--- config.mk ---
export PLATFORM = asap7
export DESIGN_NAME = divider_scheduler
export DESIGN_NICKNAME = d
export VERILOG_FILES = /design/src/rtl/divider_scheduler.sv
export SDC_FILE = /design/constraint.sdc
export NUM_CORES = 1
export LEC_CHECK = 0
export BUFFER_PORTS_ARGS = -buffer_cell BUFx4_ASAP7_75t_R
export CAP_MARGIN = 20
export CORE_MARGIN = 1
export CORE_UTILIZATION = 35
export CORNER = BC
export DETAILED_ROUTE_END_ITERATION = 8
export GPL_ROUTABILITY_DRIVEN = 0
export PLACE_DENSITY = 0.72
export REMOVE_ABC_BUFFERS = 1
export SETUP_SLACK_MARGIN = 30.0
export SYNTH_ARGS = -nofsm -noshare
export SYNTH_HDL_FRONTEND = slang
export SYNTH_SLANG_ARGS = --single-unit
export TNS_END_PERCENT = 10
--- constraint.sdc ---
# times in ps, capacitances in fF
create_clock -name CLK -period 220 [get_ports CLK]
set_input_delay 22 -clock CLK [delete_from_list [all_inputs] [get_ports CLK]]
set_output_delay 22 -clock CLK [all_outputs]
set_load 1 [all_outputs]
--- src/rtl/divider_scheduler.sv ---
// Round-robin scheduler sharing one multi-cycle signed 21-bit divider among four requesters.
// Optional DIV_SCHED_ZERO_GUARD_EN: zero divisors are answered without occupying the divider.
module divider_scheduler #(
    parameter int LATENCY = 44
) (
    input  logic        CLK,
    input  logic        rst,
    input  logic [3:0]  req,
    input  logic [83:0] dividend_in,
    input  logic [83:0] divisor_in,
    output logic [3:0]  grant,
    output logic [3:0]  done,
    output logic [20:0] quotient_out,
    output logic        dz_flag,
    output logic        busy,
    output logic        div_open,
    output logic [20:0] div_dividend,
    output logic [20:0] div_divisor,
    input  logic [20:0] div_quotient
);

    typedef enum logic {IDLE, RUN} state_t;

    state_t      state_reg, state_next;
    logic [1:0]  winner_reg, winner_next;
    logic [1:0]  last_reg, last_next;
    logic [5:0]  count_reg, count_next;
    logic [20:0] op_dividend_reg, op_dividend_next;
    logic [20:0] op_divisor_reg, op_divisor_next;
    logic [3:0]  grant_reg, grant_next;
    logic [3:0]  done_reg, done_next;
    logic [20:0] quotient_reg, quotient_next;
    logic        dz_reg, dz_next;
`ifdef DIV_SCHED_ZERO_GUARD_EN
    logic        zpend_reg, zpend_next;
`endif

    logic [20:0] dividend_arr [4];
    logic [20:0] divisor_arr [4];
    logic [1:0]  arb_idx;
    logic [1:0]  arb_probe;
    logic        arb_found;

    generate
        for (genvar gi = 0; gi < 4; gi++) begin : g_unpack
            assign dividend_arr[gi] = dividend_in[21*gi +: 21];
            assign divisor_arr[gi]  = divisor_in[21*gi +: 21];
        end
    endgenerate

    // Search starts one past the last-served requester so every requester gets a turn.
    always_comb begin
        arb_found = 1'b0;
        arb_idx   = last_reg;
        arb_probe = last_reg;
        for (int i = 1; i <= 4; i++) begin
            arb_probe = last_reg + 2'(i);
            if (!arb_found && req[arb_probe]) begin
                arb_found = 1'b1;
                arb_idx   = arb_probe;
            end
        end
    end

    always_comb begin
        state_next       = state_reg;
        winner_next      = winner_reg;
        last_next        = last_reg;
        count_next       = count_reg;
        op_dividend_next = op_dividend_reg;
        op_divisor_next  = op_divisor_reg;
        grant_next       = 4'b0000;
        done_next        = 4'b0000;
        quotient_next    = quotient_reg;
        dz_next          = 1'b0;
`ifdef DIV_SCHED_ZERO_GUARD_EN
        zpend_next       = 1'b0;
`endif
        case (state_reg)
            IDLE: begin
`ifdef DIV_SCHED_ZERO_GUARD_EN
                if (zpend_reg) begin
                    // Saturated answer for x/0, delivered the cycle after grant.
                    done_next     = 4'(1) << winner_reg;
                    quotient_next = op_dividend_reg[20] ? 21'h100000 : 21'h0FFFFF;
                    dz_next       = 1'b1;
                    last_next     = winner_reg;
                end else
`endif
                if (arb_found) begin
                    winner_next      = arb_idx;
                    op_dividend_next = dividend_arr[arb_idx];
                    op_divisor_next  = divisor_arr[arb_idx];
                    grant_next       = 4'(1) << arb_idx;
                    count_next       = 6'd0;
`ifdef DIV_SCHED_ZERO_GUARD_EN
                    if (divisor_arr[arb_idx] == 21'd0) begin
                        zpend_next = 1'b1;
                    end else begin
                        state_next = RUN;
                    end
`else
                    state_next = RUN;
`endif
                end
            end
            RUN: begin
                count_next = count_reg + 6'd1;
                if (count_reg == 6'(LATENCY - 1)) begin
                    quotient_next = div_quotient;
                    done_next     = 4'(1) << winner_reg;
                    dz_next       = (op_divisor_reg == 21'd0);
                    last_next     = winner_reg;
                    count_next    = 6'd0;
                    state_next    = IDLE;
                end
            end
            default: state_next = IDLE;
        endcase
    end

    always_ff @(posedge CLK or posedge rst) begin
        if (rst) begin
            state_reg       <= IDLE;
            winner_reg      <= 2'd0;
            last_reg        <= 2'd3;
            count_reg       <= 6'd0;
            op_dividend_reg <= 21'd0;
            op_divisor_reg  <= 21'd0;
            grant_reg       <= 4'b0000;
            done_reg        <= 4'b0000;
            quotient_reg    <= 21'd0;
            dz_reg          <= 1'b0;
`ifdef DIV_SCHED_ZERO_GUARD_EN
            zpend_reg       <= 1'b0;
`endif
        end else begin
            state_reg       <= state_next;
            winner_reg      <= winner_next;
            last_reg        <= last_next;
            count_reg       <= count_next;
            op_dividend_reg <= op_dividend_next;
            op_divisor_reg  <= op_divisor_next;
            grant_reg       <= grant_next;
            done_reg        <= done_next;
            quotient_reg    <= quotient_next;
            dz_reg          <= dz_next;
`ifdef DIV_SCHED_ZERO_GUARD_EN
            zpend_reg       <= zpend_next;
`endif
        end
    end

    // Idle operands are 1/1 so the divider never evaluates 0/0.
    assign busy         = (state_reg == RUN);
    assign div_open     = busy;
    assign div_dividend = busy ? op_dividend_reg : 21'd1;
    assign div_divisor  = busy ? op_divisor_reg : 21'd1;
    assign grant        = grant_reg;
    assign done         = done_reg;
    assign quotient_out = quotient_reg;
    assign dz_flag      = dz_reg;

endmodule

# Yosys cells after proc, flatten, opt, wreduce, memory -nomap -nowiden
# Cells that the tools add are included.
# word_totals
ff_bits	83
inputBits	195
output_inout_bits	74
wordCells	70
# op_classes
add_sub_neg	4
magnitude_cmp	5
n_eq_ne	2
n_shift	2
muxes	36
n_bitwise	2
reduce_logical	9
# op_table
operator	count
21-bit two-way mux	6
21-bit binary-select mux with 2-bit select	2
21-bit logical NOT	1
4-bit two-way mux	4
2-bit by 3-bit < comparator with 1-bit output (second input constant)	4
1-bit two-way mux	12
6-bit two-way mux	2
6-bit case mux with 2 select lines	1
1-bit binary-select mux with 2-bit select	4
2-bit two-way mux	4
1-bit by 2-bit left shift with 4-bit output (first input constant)	2
6-bit by 1-bit adder with 6-bit output (second input constant)	1
6-bit equality test (second input constant)	1
2-bit adder (second input constant)	2
2-bit AND reduction	2
3-bit >= comparator (second input constant)	1
1-bit logical AND	3
1-bit logical NOT	3
2-bit inverter with 3-bit output	1
2-bit by 1-bit adder with 2-bit output (second input constant)	1
2-bit != test (second input constant)	1
1-bit case mux with 2 select lines	1
1-bit inverter	1

# Longest topological paths before layout
# Gate-level depths: netlist (run 1).
# depth
word_depth	17
mapped_depth	8
depth_no_buf	6

# Worst setup path before layout (run 1)
# OpenSTA, ideal clock, no wires.
# synth_path
kind	reg-to-reg
from	register last_reg[0]
to	register op_dividend_reg[0]
setup_ps	14.6
arrival_ps	196.4
required_ps	205.4
setup_slack_ps	9.0
stages_incl_launch_ff	9
path_buffers	3
synth_period_minus_slack_ps	211.0
cell_sequence	DFFASRHQNx1 NAND2x1 OA211x2 BUFx3 OAI21x1 BUFx4f BUFx6f AO21x1 AO21x2
# synth_via
elab_chain_len	17
word_cells_on_any_way	30
cone_classes	3 x add/sub; 19 x mux; 1 x bitwise; 7 x reduce/logical
# synth_rtl
element	line	rtl
start: declaration	26	logic [1:0] last_reg, last_next;
start signal: assignment	140	last_reg <= last_next;
2-bit by 1-bit adder with 2-bit output	57	arb_probe = last_reg + 2'(i);
1-bit binary-select mux with 2-bit select	58	if (!arb_found && req[arb_probe]) begin
1-bit two-way mux (not written as such)	58	
1-bit two-way mux	58	
1-bit logical NOT	58	
1-bit logical AND	58	
1-bit two-way mux	58	
1-bit logical NOT	58	
1-bit logical AND	58	
1-bit two-way mux	58	
1-bit logical NOT	58	
1-bit logical AND	58	
2-bit two-way mux	58	
2-bit inverter with 3-bit output (not written as such)	92	op_dividend_next = dividend_arr[arb_idx];
21-bit binary-select mux with 2-bit select	92	
21-bit two-way mux (not written as such) (2 in a row)	92	
end signal: assignment	142	op_dividend_reg <= op_dividend_next;
end: declaration	28	logic [20:0] op_dividend_reg, op_dividend_next;
# Several ways; a longest one is shown, not always the timed one. The select of a mux whose other input is x is not followed.
# A chain may end at the register's enable or synchronous reset.

# Final worst setup path (run 1)
# layout_path
from	register last_reg[0]
to	register op_divisor_reg[19]
# layout_via
elab_chain_len	17
word_cells_on_any_way	30
cone_classes	3 x add/sub; 19 x mux; 1 x bitwise; 7 x reduce/logical
# layout_rtl
element	line	rtl
2-bit by 1-bit adder with 2-bit output	57	
1-bit binary-select mux with 2-bit select	58	
1-bit two-way mux (not written as such)	58	
1-bit two-way mux	58	
1-bit logical NOT	58	
1-bit logical AND	58	
1-bit two-way mux	58	
1-bit logical NOT	58	
1-bit logical AND	58	
1-bit two-way mux	58	
1-bit logical NOT	58	
1-bit logical AND	58	
2-bit two-way mux	58	
2-bit inverter with 3-bit output (not written as such)	93	op_divisor_next = divisor_arr[arb_idx];
21-bit binary-select mux with 2-bit select	93	
21-bit two-way mux (not written as such) (2 in a row)	93	
end signal: assignment	143	op_divisor_reg <= op_divisor_next;
end: declaration	29	logic [20:0] op_divisor_reg, op_divisor_next;
# Several ways; a longest one is shown, not always the timed one. The select of a mux whose other input is x is not followed.

==> out/metrics.yaml, run 1 <==
dr.pass1.iters: 4
instances_no_fill: 1077
dp_cells: 1039
cts_root_buffer: "BUFx4"
startpoint_type: "register"
finalPower_mw: 3.73
final_nets: 1157
rows: 55
synth_seq_cells: 83
synth-seq-area-share_pct: 39.9
cp_max_fo: 24
syn_inst: 605
cap_violations: 0
crit_family: "compound AO/OA/AOI/OAI gates"
slowest_stage: "DFFASRHQNx1"
grt_pass1_wl_mm: 3.59
power_density_nw_per_um2: 31900
clkLatencyLatePin_ps: 50
drt-wirelength-per-cell_um: 2.23
synth.area.top_cells: "DFFASRHQNx1, AO21x1, OA211x2"
drive_gt1_share_pct: 48.5
ir_worst_vdd_mv: 9.47
critPathMostFrequentCell: "OA211x2"
fin_crit_ps: 214
vias: 7296
path_clk_slew_ps: 23
synth_top_area_share_pct: 39.9
ys_types: 32
cts_buffers: 9
avgSynthCellArea_um2: 0.130
synth_top_flop_cell: "DFFASRHQNx1"
io_buffers: 268
htreeDepth: 3
synth.largest_area_cell: "DFFASRHQNx1"
worst_ep_arrival_time_ps: 260
end_kind: "register"
clockBufferDepth: 2
dieArea_um2: 290
place_hpwl_mm: 1.74
drtAntennaViolNets: 0
route.detailed.drc: 0
leakage_nw: 65.8
cts_tree: "built"
crit_required_ps: 266
status: "finished, final reports clean"
first_iter_violations: 184
yosysWarningCount: 1
grt_max_degree: 54
timing.fmax_ghz: 4.67
avgViaCountPerCell: 6.77
die_w_um: 17.0
synthTopCellsByCount: "DFFASRHQNx1, AO21x1, INVx1"
final_max_slew_viol_count: 0
yosysMostFrequentCell: "DFFASRHQNx1"
finalSetupViolCount: 0
timing.final.hold_violations: 0
worstSetupPathType: "register to register"
grt_pass1_vias: 6903
wirelength_mm: 2.41
die_h_um: 17.0
start_util_pct: 35.5
hold_ws_ps: 2.73
diodes: 0
tightest_slew_ps: 122
crit_chain: "NAND2x1 -> OA211x2 -> BUFx4f -> OA211x2 -> AO21x1 -> AO22x1 -> AO21x2"
hold_path_class: "primary input to register"
relSlewSlack_pct: 62.0
crit_buf_inv: 1
fin_crit_sh_pct: 97.4
cpPeakStageDelay_ps: 54
grt_overflow: 0
cts.sinks: 83
netlist_area_um2: 78.9
core_area_um2: 222
ios: 269
rsz0062_at_grt: "true"
finalClockSkew_ps: 4.12
async_reset_ff_share_pct: 100
grt_usage_pct: 9.94
setup_tns_ps: 0
area_growth_pct: 48.0
final cells by class:
type	instances	area, um^2
clock inverter	7	1.11
clock buffer	9	0.919
multi-input combinational	402	40.4
inverter	65	2.87
fill	1221	105
timing repair buffer	318	33.3
tie	83	3.63
tap	110	3.21
sequential	83	31.5
cell families (layout without fill, tap and decap cells):
group / count (synthesis) / after routing / synth area share, %
AO/OA/AOI/OAI: 219 / 219 / 29.9
AND/OR/NAND/NOR: 180 / 182 / 20.3
buffers and inverters: 121 / 399 / 9.68
flip-flops: 83 / 83 / 39.9
other: 1 / 83 / 0.0554
XOR/XNOR: 1 / 1 / 0.203
worst min-delay path: cells and delay by family:
kind | cells | cell delay [ps]
buffers and inverters | 1 | 15
AOI/OAI and AO/OA | 2 | 30
per-stage QoR:
stage,area [um^2],utilization [%],setup WS [ps]
2_1_floorplan,77.7,-,-258
4_1_cts,116,52.2,11.4
3_3_place_gp,112,50.2,1.74
3_5_place_dp,112,50.2,2.63
5_1_grt,117,52.6,2.19
6_report,117,52.6,5.73
final timing paths:
| kind | slack, ps | endpoint | start | cells after the start |
|---|---|---|---|---|
| min in group asynchronous | 8 | grant[2] | rst | 3 |
| worst max register to register | 6 | op_divisor_reg[19] | last_reg[0] | 7 |
| worst max-delay path | 6 | op_divisor_reg[19] | last_reg[0] | 7 |
| worst min register to register | 43 | done[0] | winner_reg[1] | 1 |
| worst min-delay path | 3 | op_dividend_reg[10] | dividend_in[73] | 3 |
| max in group asynchronous | 144 | op_dividend_reg[19] | rst | 4 |
layout by cell type, fill, tap and decap left out, types with 17 or more instances in the layout:
master / instances
OA21x2: 26
DFFASRHQNx1: 83
NOR2x1: 41
AO221x1: 18
OR3x1: 26
AND2x2: 22
BUFx4: 272
AND3x1: 47
BUFx6f: 17
BUFx3: 21
NAND2x1: 23
AO22x1: 24
INVx1: 63
AO21x1: 73
TIEHIx1: 83
AO21x2: 24
OA211x2: 45
power breakdown:
| group | leakage [nW] | internal, mW | switching, mW | total (mW) |
|---|---|---|---|---|
| Sequential | 9.47 | 0.906 | 0.216 | 1.12 |
| Clock | 1.23 | 0.124 | 0.235 | 0.359 |
| Combinational | 55.1 | 1.36 | 0.887 | 2.24 |
what timing repair did:
| action | in CTS | in global routing |
|---|---|---|
| hold endpoints to repair | 5 | 7 |
| gates resized for setup | 32 | 1 |
| endpoints found under the setup margin | 111 | 113 |
| setup buffers | 5 | 2 |
| gates cloned | 5 | 1 |
| pin swaps | 3 | 2 |
| hold buffers | 2 | 7 |
metal layers:
| metal | vias to the layer above | routed length, um | GRT usage [%] |
|---|---|---|---|
| M7 | - | 0 | 0 |
| M6 | 0 | 0 | 0 |
| M5 | 2 | 149 | 3.86 |
| M4 | 159 | 340 | 5.41 |
| M3 | 527 | 1110 | 18.7 |
| M2 | 3861 | 808 | 21.2 |
| M1 | 2747 | - | - |
(Power assumes the default switching activity.)
==> run 2: changes to the inputs <==
--- a/config.mk
+++ b/config.mk
@@ -12,7 +12,7 @@
 export CORNER = BC
 export DETAILED_ROUTE_END_ITERATION = 8
 export GPL_ROUTABILITY_DRIVEN = 0
-export PLACE_DENSITY = 0.72
+export PLACE_DENSITY = 0.69
 export REMOVE_ABC_BUFFERS = 1
 export SETUP_SLACK_MARGIN = 30.0
 export SYNTH_ARGS = -nofsm -noshare
==> constraint.sdc (replaced) <==
# times in ps, capacitances in fF
create_clock -name CLK -period 270 [get_ports CLK]
set_input_delay 27 -clock CLK [delete_from_list [all_inputs] [get_ports CLK]]
set_output_delay 27 -clock CLK [all_outputs]
set_load 1 [all_outputs]
==> out/metrics.yaml, run 2 (synthesis results as in run 1) <==
rows: 55  # unchanged
rsz0062_at_grt: "false"
use_m4_pct: 5.86  # +0.45 points
place_area_um2: 110  # -1.3%
fill_cells: 1216  # -0.41%
layout_commonest_cell: "BUFx4"
cap_violations: 0  # unchanged
final_cell_mix: "BUFx4, DFFASRHQNx1, TIEHIx1"
timing.fmax_ghz: 4.28  # -8.3%
cp_max_fo: 62  # +160%
top_usage_layer: "M2"
clkLatencyLatePin_ps: 49  # -2 ps
cts_tree: "built"
startpoint_type: "register"
leakage_nw: 61.6  # -6.4%
wirelength_mm: 2.36  # -2.0%
crit_required_ps: 307  # +40 ps
drt-wirelength-per-cell_um: 2.24  # +0.19%
first_iter_violations: 202  # +9.8%
use_m2_pct: 20.5  # -0.64 points
vias: 7071  # -3.1%
wl_m4_um: 367  # +7.9%
wl_m3_mm: 1.00  # -9.3%
dieArea_um2: 290  # unchanged
area_growth_pct: 43.1
design_area_um2: 113  # -3.3%
path_clk_slew_ps: 21  # -2 ps
status: "finished, final reports clean"
crit_start: "last_reg[0]"
regArea_um2: 31.5  # unchanged
grt_usage_pct: 9.70  # -0.24 points
drtAntennaViolNets: 0  # unchanged
core_area_um2: 222  # unchanged
finalSetupViolCount: 0  # unchanged
grt_overflow: 0  # unchanged
htreeDepth: 3  # unchanged
cp-endpoint: "op_dividend_reg[3]"
die_h_um: 17.0  # unchanged
final_nets: 1134  # -2.0%
start_util_pct: 35.5  # unchanged
timing.rr.start: "last_reg[0]"
grt_max_degree: 63  # +17%
worst_ep_arrival_time_ps: 270  # +10 ps
power_density_nw_per_um2: 26000  # -18%
fin_crit_ps: 234  # +19.5 ps
timing.final.hold_violations: 0  # unchanged
fin_crit_sh_pct: 86.6  # -11 points
die_w_um: 17.0  # unchanged
pre_cts_ws_ps: 38.1  # +35.4 ps
drive_gt1_share_pct: 46.6  # -1.9 points
worstSetupPathType: "register to register"
cts.sinks: 83  # unchanged
reg2reg_to: "op_dividend_reg[3]"
cts_root_buffer: "BUFx4"
hold_path_class: "primary input to asynchronous set/reset pin"
rrSetupSlack_ps: 36  # +31 ps
grtUsagem3_pct: 17.3  # -1.4 points
wl_m2_um: 805  # -0.37%
multi_input_area_um2: 39.9  # -1.2%
relSlewSlack_pct: 65.4  # +3.3 points
ir_worst_vdd_mv: 7.00  # -26%
io_buffers: 268  # unchanged
end_kind: "register"
grt_pass1_wl_mm: 3.52  # -2.2%
finalClockSkew_ps: 3.35  # -0.768 ps
place_hpwl_mm: 1.74  # about the same
reg2reg_depth: 6  # -1
final_max_slew_viol_count: 0  # unchanged
clockBufferDepth: 2  # unchanged
diodes: 0  # unchanged
grt_pass1_vias: 6891  # -0.17%
cts_buffers: 9  # unchanged
setup_ws_ps: 36.3  # +30.5 ps
tightest_slew_ps: 111  # -10.7 ps
ios: 269  # unchanged
finalPower_mw: 2.94  # -21%
dr.pass1.iters: 4  # unchanged
avgViaCountPerCell: 6.71  # -0.97%
route.detailed.drc: 0  # unchanged
[run 2: cell types whose count changed in the layout (fill, tap and decap cells not counted), sizes merged]
cell	change
OR2	-1
BUF	-20
CKINVDC	-2
[run 2: what timing repair did]
action,CTS,global route
setup buffers,0,10
hold buffers,1,0
endpoints found under the setup margin,0,58
gates resized for setup,0,1
endpoints found under the hold margin,12,0
[run 2: stage by stage]
stage	hold slack [ps]	setup TNS [ps]	instances	utilization [%]
detailed placement	45.7	0	1026	49.6
CTS	6.16	0	1043	50.4
global placement	45.8	0	1026	49.6
floorplan	42.4	-13557	631	-
finish	7.90	0	1054	50.9
global route	4.48	0	1054	50.9
[run 2: worst min path at each step]
stage                          end             from
2_1_floorplan  op_dividend_reg[14]  dividend_in[77]
3_3_place_gp               done[1]    winner_reg[1]
3_5_place_dp               done[1]    winner_reg[1]
4_1_cts            quotient_out[5]  div_quotient[5]
5_1_grt            quotient_out[5]  div_quotient[5]
6_report           quotient_out[7]              rst
[run 2: per-layer routing]
layer,vias to the layer above,share of wire [%]
M4,148,16
M1,2700,-
M5,0,7.7
M2,3700,34
M7,-,0
M6,0,0
M3,523,43
[run 2: report_power, final]
group          total (mW)  internal [mW]  switching, mW  leakage [nW]
sequential          0.917          0.738          0.179          9.47
combinational        1.70           1.03          0.675          50.7
clock               0.316          0.136          0.181          1.46
[run 2: final cells by class]
cell class	count	share of cell area, %
repair buffers	296	26.6
inverters	65	2.54
clock buffers	11	1.17
well taps	110	2.84
clock inverters	5	0.439
flip-flops and latches	83	27.8
tie cells	83	3.21
multi-input cells	401	35.3
[run 2: critical path: stages (launching register included)]
cell,delay [ps]
DFFASRHQNx1,54
NAND2x1,10
OA211x2,42
OAI21x1,19
BUFx8,32
AO221x1,28
OA211x2,20
==> run 3: changes to the inputs <==
--- a/config.mk
+++ b/config.mk
@@ -8,11 +8,12 @@
 export BUFFER_PORTS_ARGS = -buffer_cell BUFx4_ASAP7_75t_R
 export CAP_MARGIN = 20
 export CORE_MARGIN = 1
-export CORE_UTILIZATION = 35
+export CORE_UTILIZATION = 54
 export CORNER = BC
 export DETAILED_ROUTE_END_ITERATION = 8
 export GPL_ROUTABILITY_DRIVEN = 0
-export PLACE_DENSITY = 0.69
+export HOLD_SLACK_MARGIN = 10.0
+export PLACE_DENSITY = 0.95
 export REMOVE_ABC_BUFFERS = 1
 export SETUP_SLACK_MARGIN = 30.0
 export SYNTH_ARGS = -nofsm -noshare
==> out/metrics.yaml, run 3 (synthesis results as in run 1) <==
status: "finished, final reports clean"
layout_commonest_cell: "BUFx4"
rrSetupSlack_ps: 28  # -8 ps
grt_overflow: 0  # unchanged
ir_worst_vdd_mv: 7.17  # +2.4%
core_area_um2: 143  # -36%
rsz0062_at_grt: "true"
timing.final.hold_violations: 0  # unchanged
place_hpwl_mm: 1.66  # -4.4%
cts_root_buffer: "BUFx4"
power_density_nw_per_um2: 25400  # -2.2%
grt_pass1_wl_mm: 3.44  # -2.2%
die_w_um: 14.1  # -17%
setup_tns_ps: 0  # unchanged
start_util_pct: 55.2  # +20 points
drt-wirelength-per-cell_um: 2.15  # -4.1%
cts_buffers: 9  # unchanged
diodes: 0  # unchanged
end_kind: "register"
rows: 44  # -20%
hold_path_class: "primary input to register"
crit_chain: "NAND2x1 -> OA211x2 -> OAI21x1 -> BUFx6f -> AO21x1 -> AO22x1 -> AO21x2"
die_h_um: 14.1  # -17%
clockBufferDepth: 2  # unchanged
slowest_stage: "DFFASRHQNx1"
cts.sinks: 83  # unchanged
finalSetupViolCount: 0  # unchanged
clkLatencyLatePin_ps: 48  # about the same
area_growth_pct: 44.9
vias: 7531  # +6.5%
cpPeakStageDelay_ps: 54  # about the same
dr.pass1.iters: 6  # +2
final_nets: 1168  # +3.0%
fin_crit_sh_pct: 89.5  # +3.0 points
dieArea_um2: 199  # -31%
wirelength_mm: 2.29  # -3.0%
route.detailed.drc: 0  # unchanged
fin_util_pct: 79.9  # +29 points
pre_cts_ws_ps: 35.7  # -2.39 ps
final_cell_mix: "BUFx4, DFFASRHQNx1, TIEHIx1"
instances_no_fill: 1066  # +1.1%
drive_gt1_share_pct: 48.5  # +1.9 points
setup_ws_ps: 28.2  # -8.04 ps
finalClockSkew_ps: 2.75  # -0.596 ps
worst_ep_arrival_time_ps: 286  # +16 ps
leakage_nw: 62.4  # +1.3%
dp_cells: 1003  # -2.2%
avgViaCountPerCell: 7.06  # +5.3%
path_clk_slew_ps: 19  # -2 ps
startpoint_type: "register"
htreeDepth: 3  # unchanged
timing.fmax_ghz: 4.14  # -3.3%
io_buffers: 268  # unchanged
ios: 269  # unchanged
worstSetupPathType: "register to register"
grt_usage_pct: 13.7  # +4.0 points
cp_max_fo: 52  # -16%
fin_crit_ps: 242  # +8.04 ps
crit_required_ps: 314  # +8 ps
tightest_slew_ps: 108  # -2.93 ps
final_max_slew_viol_count: 0  # unchanged
drtAntennaViolNets: 0  # unchanged
cts_tree: "built"
relSlewSlack_pct: 66.3  # +0.92 points
grt_max_degree: 62  # -1.6%
grt_pass1_vias: 6984  # +1.3%
cap_violations: 0  # unchanged
first_iter_violations: 193  # -4.5%
-- run 3: final timing paths --
path,from,endpoint,depth (start not counted)
max in group asynchronous,rst,last_reg[1],5
min reg2reg,winner_reg[1],done[1],1
min,divisor_in[82],op_divisor_reg[19],3
max,last_reg[0],op_dividend_reg[19],7
min in group asynchronous,rst,quotient_out[19],4
max reg2reg,last_reg[0],op_dividend_reg[19],7
-- run 3: critical path: cells and delay by family (launching register included) --
family	cells	cell delay, ps
buffers and inverters	1	23
AOI/OAI and AO/OA	5	111
DFF	1	54
and+or+nand+nor	1	21
-- run 3: metal layers --
| metal | wire, um | vias to the layer above | track usage, % |
|---|---|---|---|
| M4 | 370 | 161 | 7.22 |
| M6 | 0 | 0 | 0 |
| M2 | 671 | 3877 | 28.1 |
| M5 | 171 | 0 | 6.17 |
| M7 | 0 | - | 0 |
| M1 | - | 2767 | - |
| M3 | 1080 | 726 | 26.1 |
-- run 3: metrics by stage --
| stage | hold slack (ps) | power [mW] | instance area [um^2] |
|---|---|---|---|
| floorplan | 42.4 | 2.02 | 77.7 |
| global placement | 46.1 | 2.59 | 109 |
| detailed placement | 47.2 | 2.61 | 109 |
| CTS | 10.1 | 2.88 | 113 |
| global route | 10.7 | 3.00 | 114 |
| finish | 13.1 | 2.91 | 114 |
-- run 3: area by class of cell --
cell class	count	area (um^2)
repair buffers	331	32.5
flip-flops and latches	83	31.5
fillers	670	28.7
inverters	65	2.87
clock inverters	4	0.306
multi-input cells	400	39.8
well taps	88	2.57
clock buffers	12	1.24
tie cells	83	3.63
-- run 3: power by group --
part | internal [mW] | switching [mW] | total (mW) | leakage [nW]
Combinational | 1.02 | 0.683 | 1.70 | 51.8
Clock | 0.114 | 0.164 | 0.277 | 1.14
Sequential | 0.739 | 0.186 | 0.926 | 9.47
Total | 1.87 | 1.03 | 2.91 | 62.4
-- run 3: repair_timing --
item                                    4_1_cts  5_1_grt
endpoints found under the setup margin        0       31
endpoints found under the hold margin        44       22
setup buffers                                 0        1
resized for setup                             0        1
hold buffers                                 24       22
